File: src/rtl/mem_port_arbiter_if.sv
// Bundle for the two requesters (IF fetch, EX load/store), the shared memory port
// and the arbiter status outputs.
interface mem_port_arbiter_if #(
  parameter int unsigned AW = 16,
  parameter int unsigned DW = 16
);
  logic          if_req;
  logic [AW-1:0] if_addr;
  logic          if_ack;
  logic [DW-1:0] if_rdata;

  logic          ex_req;
  logic          ex_we;
  logic [AW-1:0] ex_addr;
  logic [DW-1:0] ex_wdata;
  logic          ex_ack;
  logic [DW-1:0] ex_rdata;

  logic          mem_req;
  logic          mem_we;
  logic [AW-1:0] mem_addr;
  logic [DW-1:0] mem_wdata;
  logic          mem_ack;
  logic [DW-1:0] mem_rdata;

  logic          busy;
  logic          owner;

  // Arbiter side.
  modport slave (
    input  if_req, if_addr, ex_req, ex_we, ex_addr, ex_wdata, mem_ack, mem_rdata,
    output if_ack, if_rdata, ex_ack, ex_rdata, mem_req, mem_we, mem_addr, mem_wdata,
    output busy, owner
  );

  // Requester / memory side.
  modport master (
    output if_req, if_addr, ex_req, ex_we, ex_addr, ex_wdata, mem_ack, mem_rdata,
    input  if_ack, if_rdata, ex_ack, ex_rdata, mem_req, mem_we, mem_addr, mem_wdata,
    input  busy, owner
  );
endinterface

File: src/rtl/mem_port_arbiter.sv
// Shares one memory port between instruction fetch and EX load/store. EX has priority;
// a starvation counter forces an IF grant after STARVE_MAX consecutive EX wins.
module mem_port_arbiter #(
  parameter int unsigned AW         = 16,
  parameter int unsigned DW         = 16,
  parameter int unsigned STARVE_MAX = 3
) (
  input logic          clk,
  input logic          rst,
  mem_port_arbiter_if.slave bus
);

  localparam int unsigned CW = (STARVE_MAX > 0) ? $clog2(STARVE_MAX + 1) : 1;
  localparam logic [CW-1:0] StarveLimit = CW'(STARVE_MAX);

  typedef enum logic [1:0] {StIdle, StAccess, StResp} state_e;

  state_e        state_q, state_d;
  logic          owner_q, owner_d;
  logic          mem_req_q, mem_req_d;
  logic          mem_we_q, mem_we_d;
  logic [AW-1:0] mem_addr_q, mem_addr_d;
  logic [DW-1:0] mem_wdata_q, mem_wdata_d;
  logic [DW-1:0] if_rdata_q, if_rdata_d;
  logic [DW-1:0] ex_rdata_q, ex_rdata_d;
  logic [CW-1:0] starve_q, starve_d;

  logic if_wins;

  // IF only beats a concurrent EX request once EX has won STARVE_MAX times in a row.
  assign if_wins = bus.if_req &&
                   (!bus.ex_req || ((STARVE_MAX != 0) && (starve_q == StarveLimit)));

  always_comb begin
    state_d     = state_q;
    owner_d     = owner_q;
    mem_req_d   = mem_req_q;
    mem_we_d    = mem_we_q;
    mem_addr_d  = mem_addr_q;
    mem_wdata_d = mem_wdata_q;
    if_rdata_d  = if_rdata_q;
    ex_rdata_d  = ex_rdata_q;
    starve_d    = starve_q;

    unique case (state_q)
      StIdle: begin
        if (bus.if_req || bus.ex_req) begin
          state_d   = StAccess;
          mem_req_d = 1'b1;
          if (if_wins) begin
            owner_d     = 1'b0;
            mem_we_d    = 1'b0;
            mem_addr_d  = bus.if_addr;
            mem_wdata_d = '0;
            starve_d    = '0;
          end else begin
            owner_d     = 1'b1;
            mem_we_d    = bus.ex_we;
            mem_addr_d  = bus.ex_addr;
            mem_wdata_d = bus.ex_wdata;
            if (!bus.if_req) begin
              starve_d = '0;
            end else if (starve_q != StarveLimit) begin
              starve_d = starve_q + CW'(1);
            end
          end
        end
      end
      StAccess: begin
        if (bus.mem_ack) begin
          state_d   = StResp;
          mem_req_d = 1'b0;
          mem_we_d  = 1'b0;
          if (!owner_q) begin
            if_rdata_d = bus.mem_rdata;
          end else if (!mem_we_q) begin
            ex_rdata_d = bus.mem_rdata;
          end
        end
      end
      StResp: begin
        state_d = StIdle;
      end
      default: begin
        state_d = StIdle;
      end
    endcase
  end

  always_ff @(posedge clk or posedge rst) begin
    if (rst) begin
      state_q     <= StIdle;
      owner_q     <= 1'b0;
      mem_req_q   <= 1'b0;
      mem_we_q    <= 1'b0;
      mem_addr_q  <= '0;
      mem_wdata_q <= '0;
      if_rdata_q  <= '0;
      ex_rdata_q  <= '0;
      starve_q    <= '0;
    end else begin
      state_q     <= state_d;
      owner_q     <= owner_d;
      mem_req_q   <= mem_req_d;
      mem_we_q    <= mem_we_d;
      mem_addr_q  <= mem_addr_d;
      mem_wdata_q <= mem_wdata_d;
      if_rdata_q  <= if_rdata_d;
      ex_rdata_q  <= ex_rdata_d;
      starve_q    <= starve_d;
    end
  end

  assign bus.mem_req   = mem_req_q;
  assign bus.mem_we    = mem_we_q;
  assign bus.mem_addr  = mem_addr_q;
  assign bus.mem_wdata = mem_wdata_q;
  assign bus.if_rdata  = if_rdata_q;
  assign bus.ex_rdata  = ex_rdata_q;
  assign bus.if_ack    = (state_q == StResp) && !owner_q;
  assign bus.ex_ack    = (state_q == StResp) && owner_q;
  assign bus.busy      = (state_q != StIdle);
  assign bus.owner     = owner_q;

endmodule
File: src/flat_wrapper.sv
// flat-port wrapper written by rule: the top's interface ports become plain ports
module mem_port_arbiter_flat 
#(
  parameter int unsigned AW         = 16,
  parameter int unsigned DW         = 16,
  parameter int unsigned STARVE_MAX = 3
)
  (clk, rst, bus_if_req, bus_if_addr, bus_ex_req, bus_ex_we, bus_ex_addr, bus_ex_wdata, bus_mem_ack, bus_mem_rdata, bus_if_ack, bus_if_rdata, bus_ex_ack, bus_ex_rdata, bus_mem_req, bus_mem_we, bus_mem_addr, bus_mem_wdata, bus_busy, bus_owner);
  mem_port_arbiter_if #(.AW(AW), .DW(DW)) bus_i ();
  input logic clk;
  input logic rst;
  input wire logic [$bits(bus_i.if_req)-1:0] bus_if_req;
  input wire logic [$bits(bus_i.if_addr)-1:0] bus_if_addr;
  input wire logic [$bits(bus_i.ex_req)-1:0] bus_ex_req;
  input wire logic [$bits(bus_i.ex_we)-1:0] bus_ex_we;
  input wire logic [$bits(bus_i.ex_addr)-1:0] bus_ex_addr;
  input wire logic [$bits(bus_i.ex_wdata)-1:0] bus_ex_wdata;
  input wire logic [$bits(bus_i.mem_ack)-1:0] bus_mem_ack;
  input wire logic [$bits(bus_i.mem_rdata)-1:0] bus_mem_rdata;
  output wire logic [$bits(bus_i.if_ack)-1:0] bus_if_ack;
  output wire logic [$bits(bus_i.if_rdata)-1:0] bus_if_rdata;
  output wire logic [$bits(bus_i.ex_ack)-1:0] bus_ex_ack;
  output wire logic [$bits(bus_i.ex_rdata)-1:0] bus_ex_rdata;
  output wire logic [$bits(bus_i.mem_req)-1:0] bus_mem_req;
  output wire logic [$bits(bus_i.mem_we)-1:0] bus_mem_we;
  output wire logic [$bits(bus_i.mem_addr)-1:0] bus_mem_addr;
  output wire logic [$bits(bus_i.mem_wdata)-1:0] bus_mem_wdata;
  output wire logic [$bits(bus_i.busy)-1:0] bus_busy;
  output wire logic [$bits(bus_i.owner)-1:0] bus_owner;
  assign bus_i.if_req = bus_if_req;
  assign bus_i.if_addr = bus_if_addr;
  assign bus_i.ex_req = bus_ex_req;
  assign bus_i.ex_we = bus_ex_we;
  assign bus_i.ex_addr = bus_ex_addr;
  assign bus_i.ex_wdata = bus_ex_wdata;
  assign bus_i.mem_ack = bus_mem_ack;
  assign bus_i.mem_rdata = bus_mem_rdata;
  assign bus_if_ack = bus_i.if_ack;
  assign bus_if_rdata = bus_i.if_rdata;
  assign bus_ex_ack = bus_i.ex_ack;
  assign bus_ex_rdata = bus_i.ex_rdata;
  assign bus_mem_req = bus_i.mem_req;
  assign bus_mem_we = bus_i.mem_we;
  assign bus_mem_addr = bus_i.mem_addr;
  assign bus_mem_wdata = bus_i.mem_wdata;
  assign bus_busy = bus_i.busy;
  assign bus_owner = bus_i.owner;
  mem_port_arbiter #(.AW(AW), .DW(DW), .STARVE_MAX(STARVE_MAX)) u_core (.clk(clk), .rst(rst), .bus(bus_i));
endmodule
File: config.mk
export PLATFORM = ihp-sg13g2
export DESIGN_NAME = mem_port_arbiter_flat
export DESIGN_NICKNAME = d
export VERILOG_FILES = /design/src/rtl/mem_port_arbiter_if.sv /design/src/rtl/mem_port_arbiter.sv /design/src/flat_wrapper.sv
export SDC_FILE = /design/constraint.sdc
export NUM_CORES = 1
export LEC_CHECK = 0
export BUFFER_PORTS_ARGS = -buffer_cell sg13g2_buf_2
export CAP_MARGIN = 20
export CORE_ASPECT_RATIO = 1.5
export CORE_MARGIN = 22
export CORE_UTILIZATION = 35
export CTS_CLUSTER_SIZE = 5
export DETAILED_ROUTE_END_ITERATION = 6
export PLACE_DENSITY_LB_ADDON = 0.1
export RECOVER_POWER = 50
export SLEW_MARGIN = 10
export SYNTH_ARGS = -nofsm -noshare
export SYNTH_HDL_FRONTEND = slang
export SYNTH_SLANG_ARGS = --single-unit
export TNS_END_PERCENT = 100
File: constraint.sdc
create_clock -name clk -period 2.5 [get_ports clk]
set_clock_uncertainty 0.1 [all_clocks]
set_input_delay 0.125 -clock clk [delete_from_list [all_inputs] [get_ports clk]]
set_output_delay 0.125 -clock clk [all_outputs]
set_load 0.1 [all_outputs]
File: ihp-sg13g2_excerpts/config.mk
# From ihp-sg13g2/config.mk (excerpt)
# A value set with ?= is a default, which the design's own settings replace.
export DONT_USE_CELLS += \
sg13g2_lgcp_1 \
sg13g2_sighold \
sg13g2_slgcp_1 \
sg13g2_dfrbp_2
export MIN_ROUTING_LAYER    ?= Metal2
export MAX_ROUTING_LAYER    ?= Metal5
File: ihp-sg13g2_excerpts/tech.lef
# From ihp-sg13g2/lef/sg13g2_tech.lef (excerpt)
LAYER Metal1
  TYPE ROUTING ;
  DIRECTION HORIZONTAL ;
  PITCH 0.42 ;
  WIDTH 0.16 ;
END Metal1
LAYER Metal2
  TYPE ROUTING ;
  DIRECTION VERTICAL ;
  PITCH 0.48 ;
  WIDTH 0.20 ;
END Metal2
LAYER Metal3
  TYPE ROUTING ;
  DIRECTION HORIZONTAL ;
  PITCH 0.42 ;
  WIDTH 0.20 ;
END Metal3
LAYER Metal4
  TYPE ROUTING ;
  DIRECTION VERTICAL ;
  PITCH 0.48 ;
  WIDTH 0.20 ;
END Metal4
LAYER Metal5
  TYPE ROUTING ;
  DIRECTION HORIZONTAL ;
  PITCH 0.42 ;
  WIDTH 0.20 ;
END Metal5
# From ihp-sg13g2/lef/sg13g2_stdcell.lef (excerpt)
SITE CoreSite
  CLASS CORE ;
  SIZE 0.48 BY 3.78 ;
END CoreSite
File: ihp-sg13g2_excerpts/setRC.tcl
# From ihp-sg13g2/setRC.tcl (excerpt)
# Resistance in kohm and capacitance in pF, per um of wire. Final timing uses extracted values instead.
set_layer_rc -layer Metal2 -resistance 2.53519E-03 -capacitance 1.69121E-04
set_layer_rc -layer Metal3 -resistance 1.54329E-03 -capacitance 1.82832E-04
set_layer_rc -layer Metal4 -resistance 6.31424E-04 -capacitance 1.66454E-04
set_layer_rc -layer Metal5 -resistance 6.84051E-04 -capacitance 8.57431E-05
set_wire_rc -signal -resistance 2.07259E-03 -capacitance 1.73072E-04
set_wire_rc -clock -resistance 2.48603E-03 -capacitance 1.44812E-04
File: ihp-sg13g2_excerpts/cells.lib
/* Excerpt of the cell library that the flow read, with its values unchanged. Cells: for some kinds
   of gate, the type with the most instances after synthesis. It also covers part of the worst setup
   path after layout. Some of that path's arcs have their delay table, in full. Where several tables
   fit an arc's edges, the slowest sets its delay; tables that set no delay on this path are left
   out. Everything else is left out. */
/* ihp-sg13g2/lib/sg13g2_stdcell_typ_1p20V_25C.lib */
library (sg13g2_stdcell_typ_1p20V_25C) {
  delay_model : table_lookup;
  capacitive_load_unit (1,pf);
  leakage_power_unit : "1pW";
  time_unit : "1ns";
  voltage_unit : "1V";
  nom_temperature : 25;
  nom_voltage : 1.2;
  operating_conditions (sg13g2_stdcell_typ_1p20V_25C) {
    process : 1;
    temperature : 25;
    voltage : 1.2;
  }
  lu_table_template (TIMING_DELAY_7x7ds1) {
    variable_1 : input_net_transition;
    variable_2 : total_output_net_capacitance;
  }
  cell (sg13g2_a21o_1) {
    area : 12.7008;
    pin (X) {
      direction : "output";
      function : "((A1*A2)+B1)";
      max_capacitance : 0.3;
      timing () {
        related_pin : "B1";
        timing_sense : positive_unate;
        timing_type : combinational;
        when : "(A1 * !A2)";
        cell_fall (TIMING_DELAY_7x7ds1) {
          index_1 ("0.0186, 0.0966, 0.174, 0.3294, 0.6408, 1.263, 2.5074");
          index_2 ("0.001, 0.0234, 0.039, 0.0648, 0.108, 0.18, 0.3");
          values ( \
            "0.0901402, 0.154753, 0.190701, 0.248833, 0.345181, 0.505336, 0.771759", \
            "0.12255, 0.187535, 0.223801, 0.282021, 0.378277, 0.538487, 0.805015", \
            "0.146158, 0.212662, 0.249121, 0.307515, 0.404032, 0.564307, 0.83072", \
            "0.180788, 0.24963, 0.286374, 0.344934, 0.441959, 0.602351, 0.869126", \
            "0.228856, 0.303456, 0.340949, 0.39918, 0.496167, 0.656833, 0.923722", \
            "0.291131, 0.376099, 0.414691, 0.472539, 0.569275, 0.729958, 0.997325", \
            "0.370661, 0.475097, 0.517637, 0.578478, 0.676273, 0.835808, 1.10286" \
          );
        }
      }
    }
    pin (A1) {
      direction : "input";
      capacitance : 0.00271758;
    }
    pin (A2) {
      direction : "input";
      capacitance : 0.00280734;
    }
    pin (B1) {
      direction : "input";
      capacitance : 0.00263163;
    }
  }
  cell (sg13g2_dfrbpq_1) {
    area : 48.9888;
    cell_leakage_power : 510.516;
    pin (Q) {
      direction : "output";
      function : "IQ";
      max_capacitance : 0.3;
    }
    pin (CLK) {
      direction : "input";
      capacitance : 0.00276968;
    }
    pin (D) {
      direction : "input";
      capacitance : 0.00141962;
    }
    pin (RESET_B) {
      direction : "input";
      capacitance : 0.00508666;
    }
    ff (IQ,IQN) {
      clear : "RESET_B'";
      clocked_on : "CLK";
      next_state : "D";
    }
  }
  cell (sg13g2_mux2_1) {
    area : 18.144;
    cell_leakage_power : 246.339;
    pin (X) {
      direction : "output";
      function : "(!S*A0)+(S*A1)";
      max_capacitance : 0.3;
    }
    pin (A0) {
      direction : "input";
      capacitance : 0.00278055;
    }
    pin (A1) {
      direction : "input";
      capacitance : 0.00288461;
    }
    pin (S) {
      direction : "input";
      capacitance : 0.00505031;
    }
  }
  cell (sg13g2_nand2_1) {
    area : 7.2576;
    cell_leakage_power : 81.2456;
    pin (Y) {
      direction : "output";
      function : "!(A*B)";
      max_capacitance : 0.3;
    }
    pin (A) {
      direction : "input";
      capacitance : 0.00288593;
    }
    pin (B) {
      direction : "input";
      capacitance : 0.00297812;
    }
  }
  cell (sg13g2_or2_2) {
    area : 10.8864;
    pin (X) {
      direction : "output";
      function : "(A+B)";
      max_capacitance : 0.6;
      timing () {
        related_pin : "A";
        timing_sense : positive_unate;
        timing_type : combinational;
        cell_fall (TIMING_DELAY_7x7ds1) {
          index_1 ("0.0186, 0.0966, 0.174, 0.3294, 0.6408, 1.263, 2.5074");
          index_2 ("0.001, 0.0468, 0.078, 0.1296, 0.216, 0.36, 0.6");
          values ( \
            "0.120569, 0.199018, 0.236608, 0.295678, 0.392412, 0.552065, 0.817967", \
            "0.151225, 0.230196, 0.268125, 0.327146, 0.423749, 0.583564, 0.849459", \
            "0.174911, 0.254961, 0.293035, 0.352274, 0.448916, 0.608921, 0.875103", \
            "0.212216, 0.295897, 0.334406, 0.393909, 0.490658, 0.650561, 0.916336", \
            "0.266902, 0.357146, 0.396738, 0.457039, 0.553795, 0.713829, 0.97956", \
            "0.340435, 0.4432, 0.485506, 0.547161, 0.643461, 0.802925, 1.06844", \
            "0.437949, 0.558947, 0.605648, 0.670843, 0.770231, 0.931074, 1.19526" \
          );
        }
      }
    }
    pin (A) {
      direction : "input";
      capacitance : 0.00245609;
    }
    pin (B) {
      direction : "input";
      capacitance : 0.00228363;
    }
  }
}
; Cells and area after synthesis, for the excerpt's cell types
[synth_cells_by_type]
columns = cell_type, n, total_area_um2
row1 = dfrbpq_1, 71, 3478.2
row2 = nand2_1, 38, 275.8
row3 = mux2_1, 26, 471.7
row4 = a21o_1, 3, 38.1
row5 = or2_2, 1, 10.9
row6 = other types (15), 123, 1140.7
row7 = all cells, 262, 5415.4

; Worst setup path after layout, arc by arc
; Extracted parasitics: loads include the wires, and delays are computed at the effective capacitance, not at the whole load.
[layout_path_start]
path_kind = flip-flop to flip-flop
launch_clock_arrival_ns = 0.2871
[layout_path_arcs]
columns = cell_type, pins, edges, wire_delay_in_ns, input_transition_ns, fanout, load_cap_pF, cell_delay_ns
row1 = dfrbpq_1, CLK -> Q, rise -> fall, 0.0000, 0.0264, 5, 0.0179, 0.1992
row2 = or2_2, A -> X, fall -> fall, 0.0002, 0.0628, 5, 0.0249, 0.1787
row3 = a21o_1, B1 -> X, fall -> fall, 0.0005, 0.0648, 6, 0.0216, 0.1687
row4 = buf_1, A -> X, fall -> fall, 0.0003, 0.0832, 8, 0.0360, 0.1641
row5 = buf_1, A -> X, fall -> fall, 0.0005, 0.1169, 8, 0.0313, 0.1651
row6 = a21oi_1, B1 -> Y, fall -> rise, 0.0004, 0.1030, 1, 0.0051, 0.0992
row7 = a22oi_1, B2 -> Y, rise -> fall, 0.0000, 0.0798, 1, 0.0027, 0.0625
row8 = dlygate4sd3_1, A -> X, fall -> fall, 0.0000, 0.0555, 1, 0.0025, 0.3846
[layout_capture]
t_arrival_ns = 1.7114
required_ns = 2.5716
slack_ns = 0.8602

==> impl_results.md <==
- Crit path required time: 2570 ps
- Skew-Pair Late Insertion Delay: 290 ps
- Max_slew headroom: 82.1%
- Layout Nets: 574
- Share of the synthesized area in the top cell type: 64.2%
- Cells after Synth: 262
- Largest buffer count on any clock path: 2
- Share of layout cells above drive strength 1: 24.5%
- Pleak: 495 nW
- Crit path kind: reg2reg
- Power density cells: 799 nW/um^2
- Dpl cells: 417
- Share of power burned in registers: 35.7%
- TAP cells: 0
- Die Span Y: 196 um
- Fin worst setup slack: 860 ps
- Commonest cells in the netlist: dfrbpq_1, nand2_1, mux2_1
- Total CTS buffers: 17
- Final Util: 56.2%
- Post-synth net total: 332
- Wire per inst: 27.4 um
- Num rows: 40
- Io pins: 140
- Ranking of synthesized cells by area: dfrbpq_1, mux2_1, nand2_1
- Pint: 4.00 mW
- Min-delay worst type: in2reg
- Setup_tns: 0 ps
- Cell Area, Synth: 5420 sq um
- Failing checks: max-fanout violations
- Die width: 146 um
- DRC errors left: 0
- TritonCTS clock tree: built
- Arrival time worst endpoint: 1710 ps
- Crit path capture type: flip-flop
- Largest net degree at the start of global routing: 17
- First-pass GRT wire length: 21300 um
- Worst vdd ir: 20.2 mV
- Sw frac: 41.7%
- Power share of the clock group: 19.7%
- Clock transition at path regs: 30 ps
- Core area: 15300 sq um
- Grt total ovfl: 0
- First-iteration detailed-routing DRC count: 120
- Sw power: 2.87 mW
- Worst Max-Slew Pin Slew: 448 ps
- Post-route ant nets: 0
- Final Power: 6.87 mW
- Period utilization: 65.6%
- Gr usage total: 6.96%
- Count of state elements after synthesis: 71
- Min Tclk post-route: 1640 ps
- Area growth from synthesis to layout: 58.9%
- Yosys top cell by area: dfrbpq_1
- Finished Layout Cells: 511
- Largest fanout on the critical path: 8
- Setup bufs post-CTS: 0
- Power share of the combinational group: 44.6%
- Most numerous cell in the Yosys netlist: dfrbpq_1
- Max Fclk: 0.610 GHz
- CTS H-tree depth: 4
- RSZ-0062 raised after global routing: no
- DP HPWL: 10800 um
- Num Clock Sinks: 71
- Die ar.: 28600 sq um
- Antenna violations before repair: 0
- Critical Path Start Type: flip-flop
- Gpl congestion: 0.572
- DR vias: 2644
- Inserted Diodes: 0
- DRT Wirelength: 14000 um
- Synth unique cells: 20
- Outcome: finished with violations
- Initial core utilization: 35.4%
- Max-fanout violation count: 1
- Syn_area_per_cell: 20.7 sq um
- Sequential area share after synthesis: 64.2%
- Number of vias per cell: 5.17
- Synth Warn #: 1
- Setup violations, final: 0
- Post-CTS Resized: 0
- Most used DFF post-synth: dfrbpq_1
- PortBufs: 139
- Slew Viols, Final: 0
- Final hold violations: 0
- Max-cap violations: 0
- Vias in the first global route: 2936
- Root Buffer: buf_8
- First-pass iteration count of the detailed router: 4
- Placement Setup Slack: 1070 ps
path summary, 6_finish.rpt:
kind / to / start / depth (start not counted) / slack, ps
max: u_core.bus.mem_addr[11] / u_core.state_q[0] / 7 / 860
min: u_core.bus.mem_req / bus_ex_req / 4 / 50
max reg2reg: u_core.bus.mem_addr[11] / u_core.state_q[0] / 7 / 860
min reg2reg: u_core.bus.mem_wdata[2] / u_core.bus.mem_wdata[2] / 2 / 180
max in group asynchronous: u_core.bus.mem_addr[13] / rst / 5 / 1480
min in group asynchronous: u_core.bus.if_rdata[15] / rst / 2 / 110
metal layers:
metal | GRT usage (%) | wire length [um] | vias to the layer above
Metal1 | - | - | 1436
Metal2 | 18.7 | 8110 | 1173
Metal3 | 10.2 | 5790 | 35
Metal4 | 0 | 108 | 0
Metal5 | 0 | 0 | -
power groups by stage:
stage                     logic, mW  registers (mW)  clock network, mW
after floorplan               0.593            4.18                  0
after global placement         2.93            2.47                  0
after detailed placement       2.94            2.47                  0
after CTS                      3.16            2.46               1.38
after global routing           3.21            2.50               1.42
final                          3.07            2.45               1.35
cell families (layout without fill, tap and decap cells):
| kind of cell | after synthesis | count (layout) | share of synthesized area (%) |
|---|---|---|---|
| AND/OR/NAND/NOR | 63 | 63 | 9.48 |
| buffers and inverters | 38 | 287 | 4.82 |
| AO/OA/AOI/OAI | 58 | 58 | 10.5 |
| multiplexers | 32 | 32 | 10.9 |
| flip-flops | 71 | 71 | 64.2 |
cell type report:
class / instances / area (sq um)
Clock buffer: 17 / 749
Clock inverter: 9 / 49.0
Fill cell: 839 / 6710
Inverter: 23 / 131
Multi-Input combinational cell: 153 / 1680
Sequential cell: 71 / 3480
Timing Repair Buffer: 238 / 2520
per-stage QoR:
step | hold WS (ps) | area, sq um
global placement | 172 | 6770
global route | 46.8 | 8600
CTS | 33.7 | 8680
floorplan | 106 | 5420
detailed placement | 177 | 6770
finish | 50.3 | 8600
cells in the final DEF (no fill, tap or decap), types with 3 or more instances in the layout:
cell,synthesis,layout
mux2_1,26,26
nand2b_1,16,16
dfrbpq_1,71,71
dlygate4sd3_1,0,68
buf_16,0,16
nand2_1,38,38
inv_1,22,31
a21o_1,3,3
a21oi_1,18,18
mux2_2,6,6
a22oi_1,16,16
buf_2,3,97
o21ai_1,20,20
nor3_1,4,4
buf_1,11,73
sequential cells by signal, summed over array words and instances (netlist names):
name,flops
u_core.bus.ex_rdata,16
u_core.bus.if_rdata,16
u_core.bus.mem_addr,16
u_core.bus.mem_wdata,16
u_core.starve_q,2
u_core.state_q,2
u_core.bus.mem_req,1
u_core.bus.mem_we,1
u_core.bus.owner,1
worst max-delay path: stages, from the launching register on:
cell,delay [ps]
dfrbpq_1,200
or2_2,180
a21o_1,170
buf_1,160
buf_1,170
a21oi_1,100
a22oi_1,60
dlygate4sd3_1,380
what timing repair did:
item	in CTS	in global routing
endpoints found under the hold margin	68	0
endpoints found under the setup margin	0	0
hold buffers	68	0
Note: power is estimated with default switching activity, not from simulation.
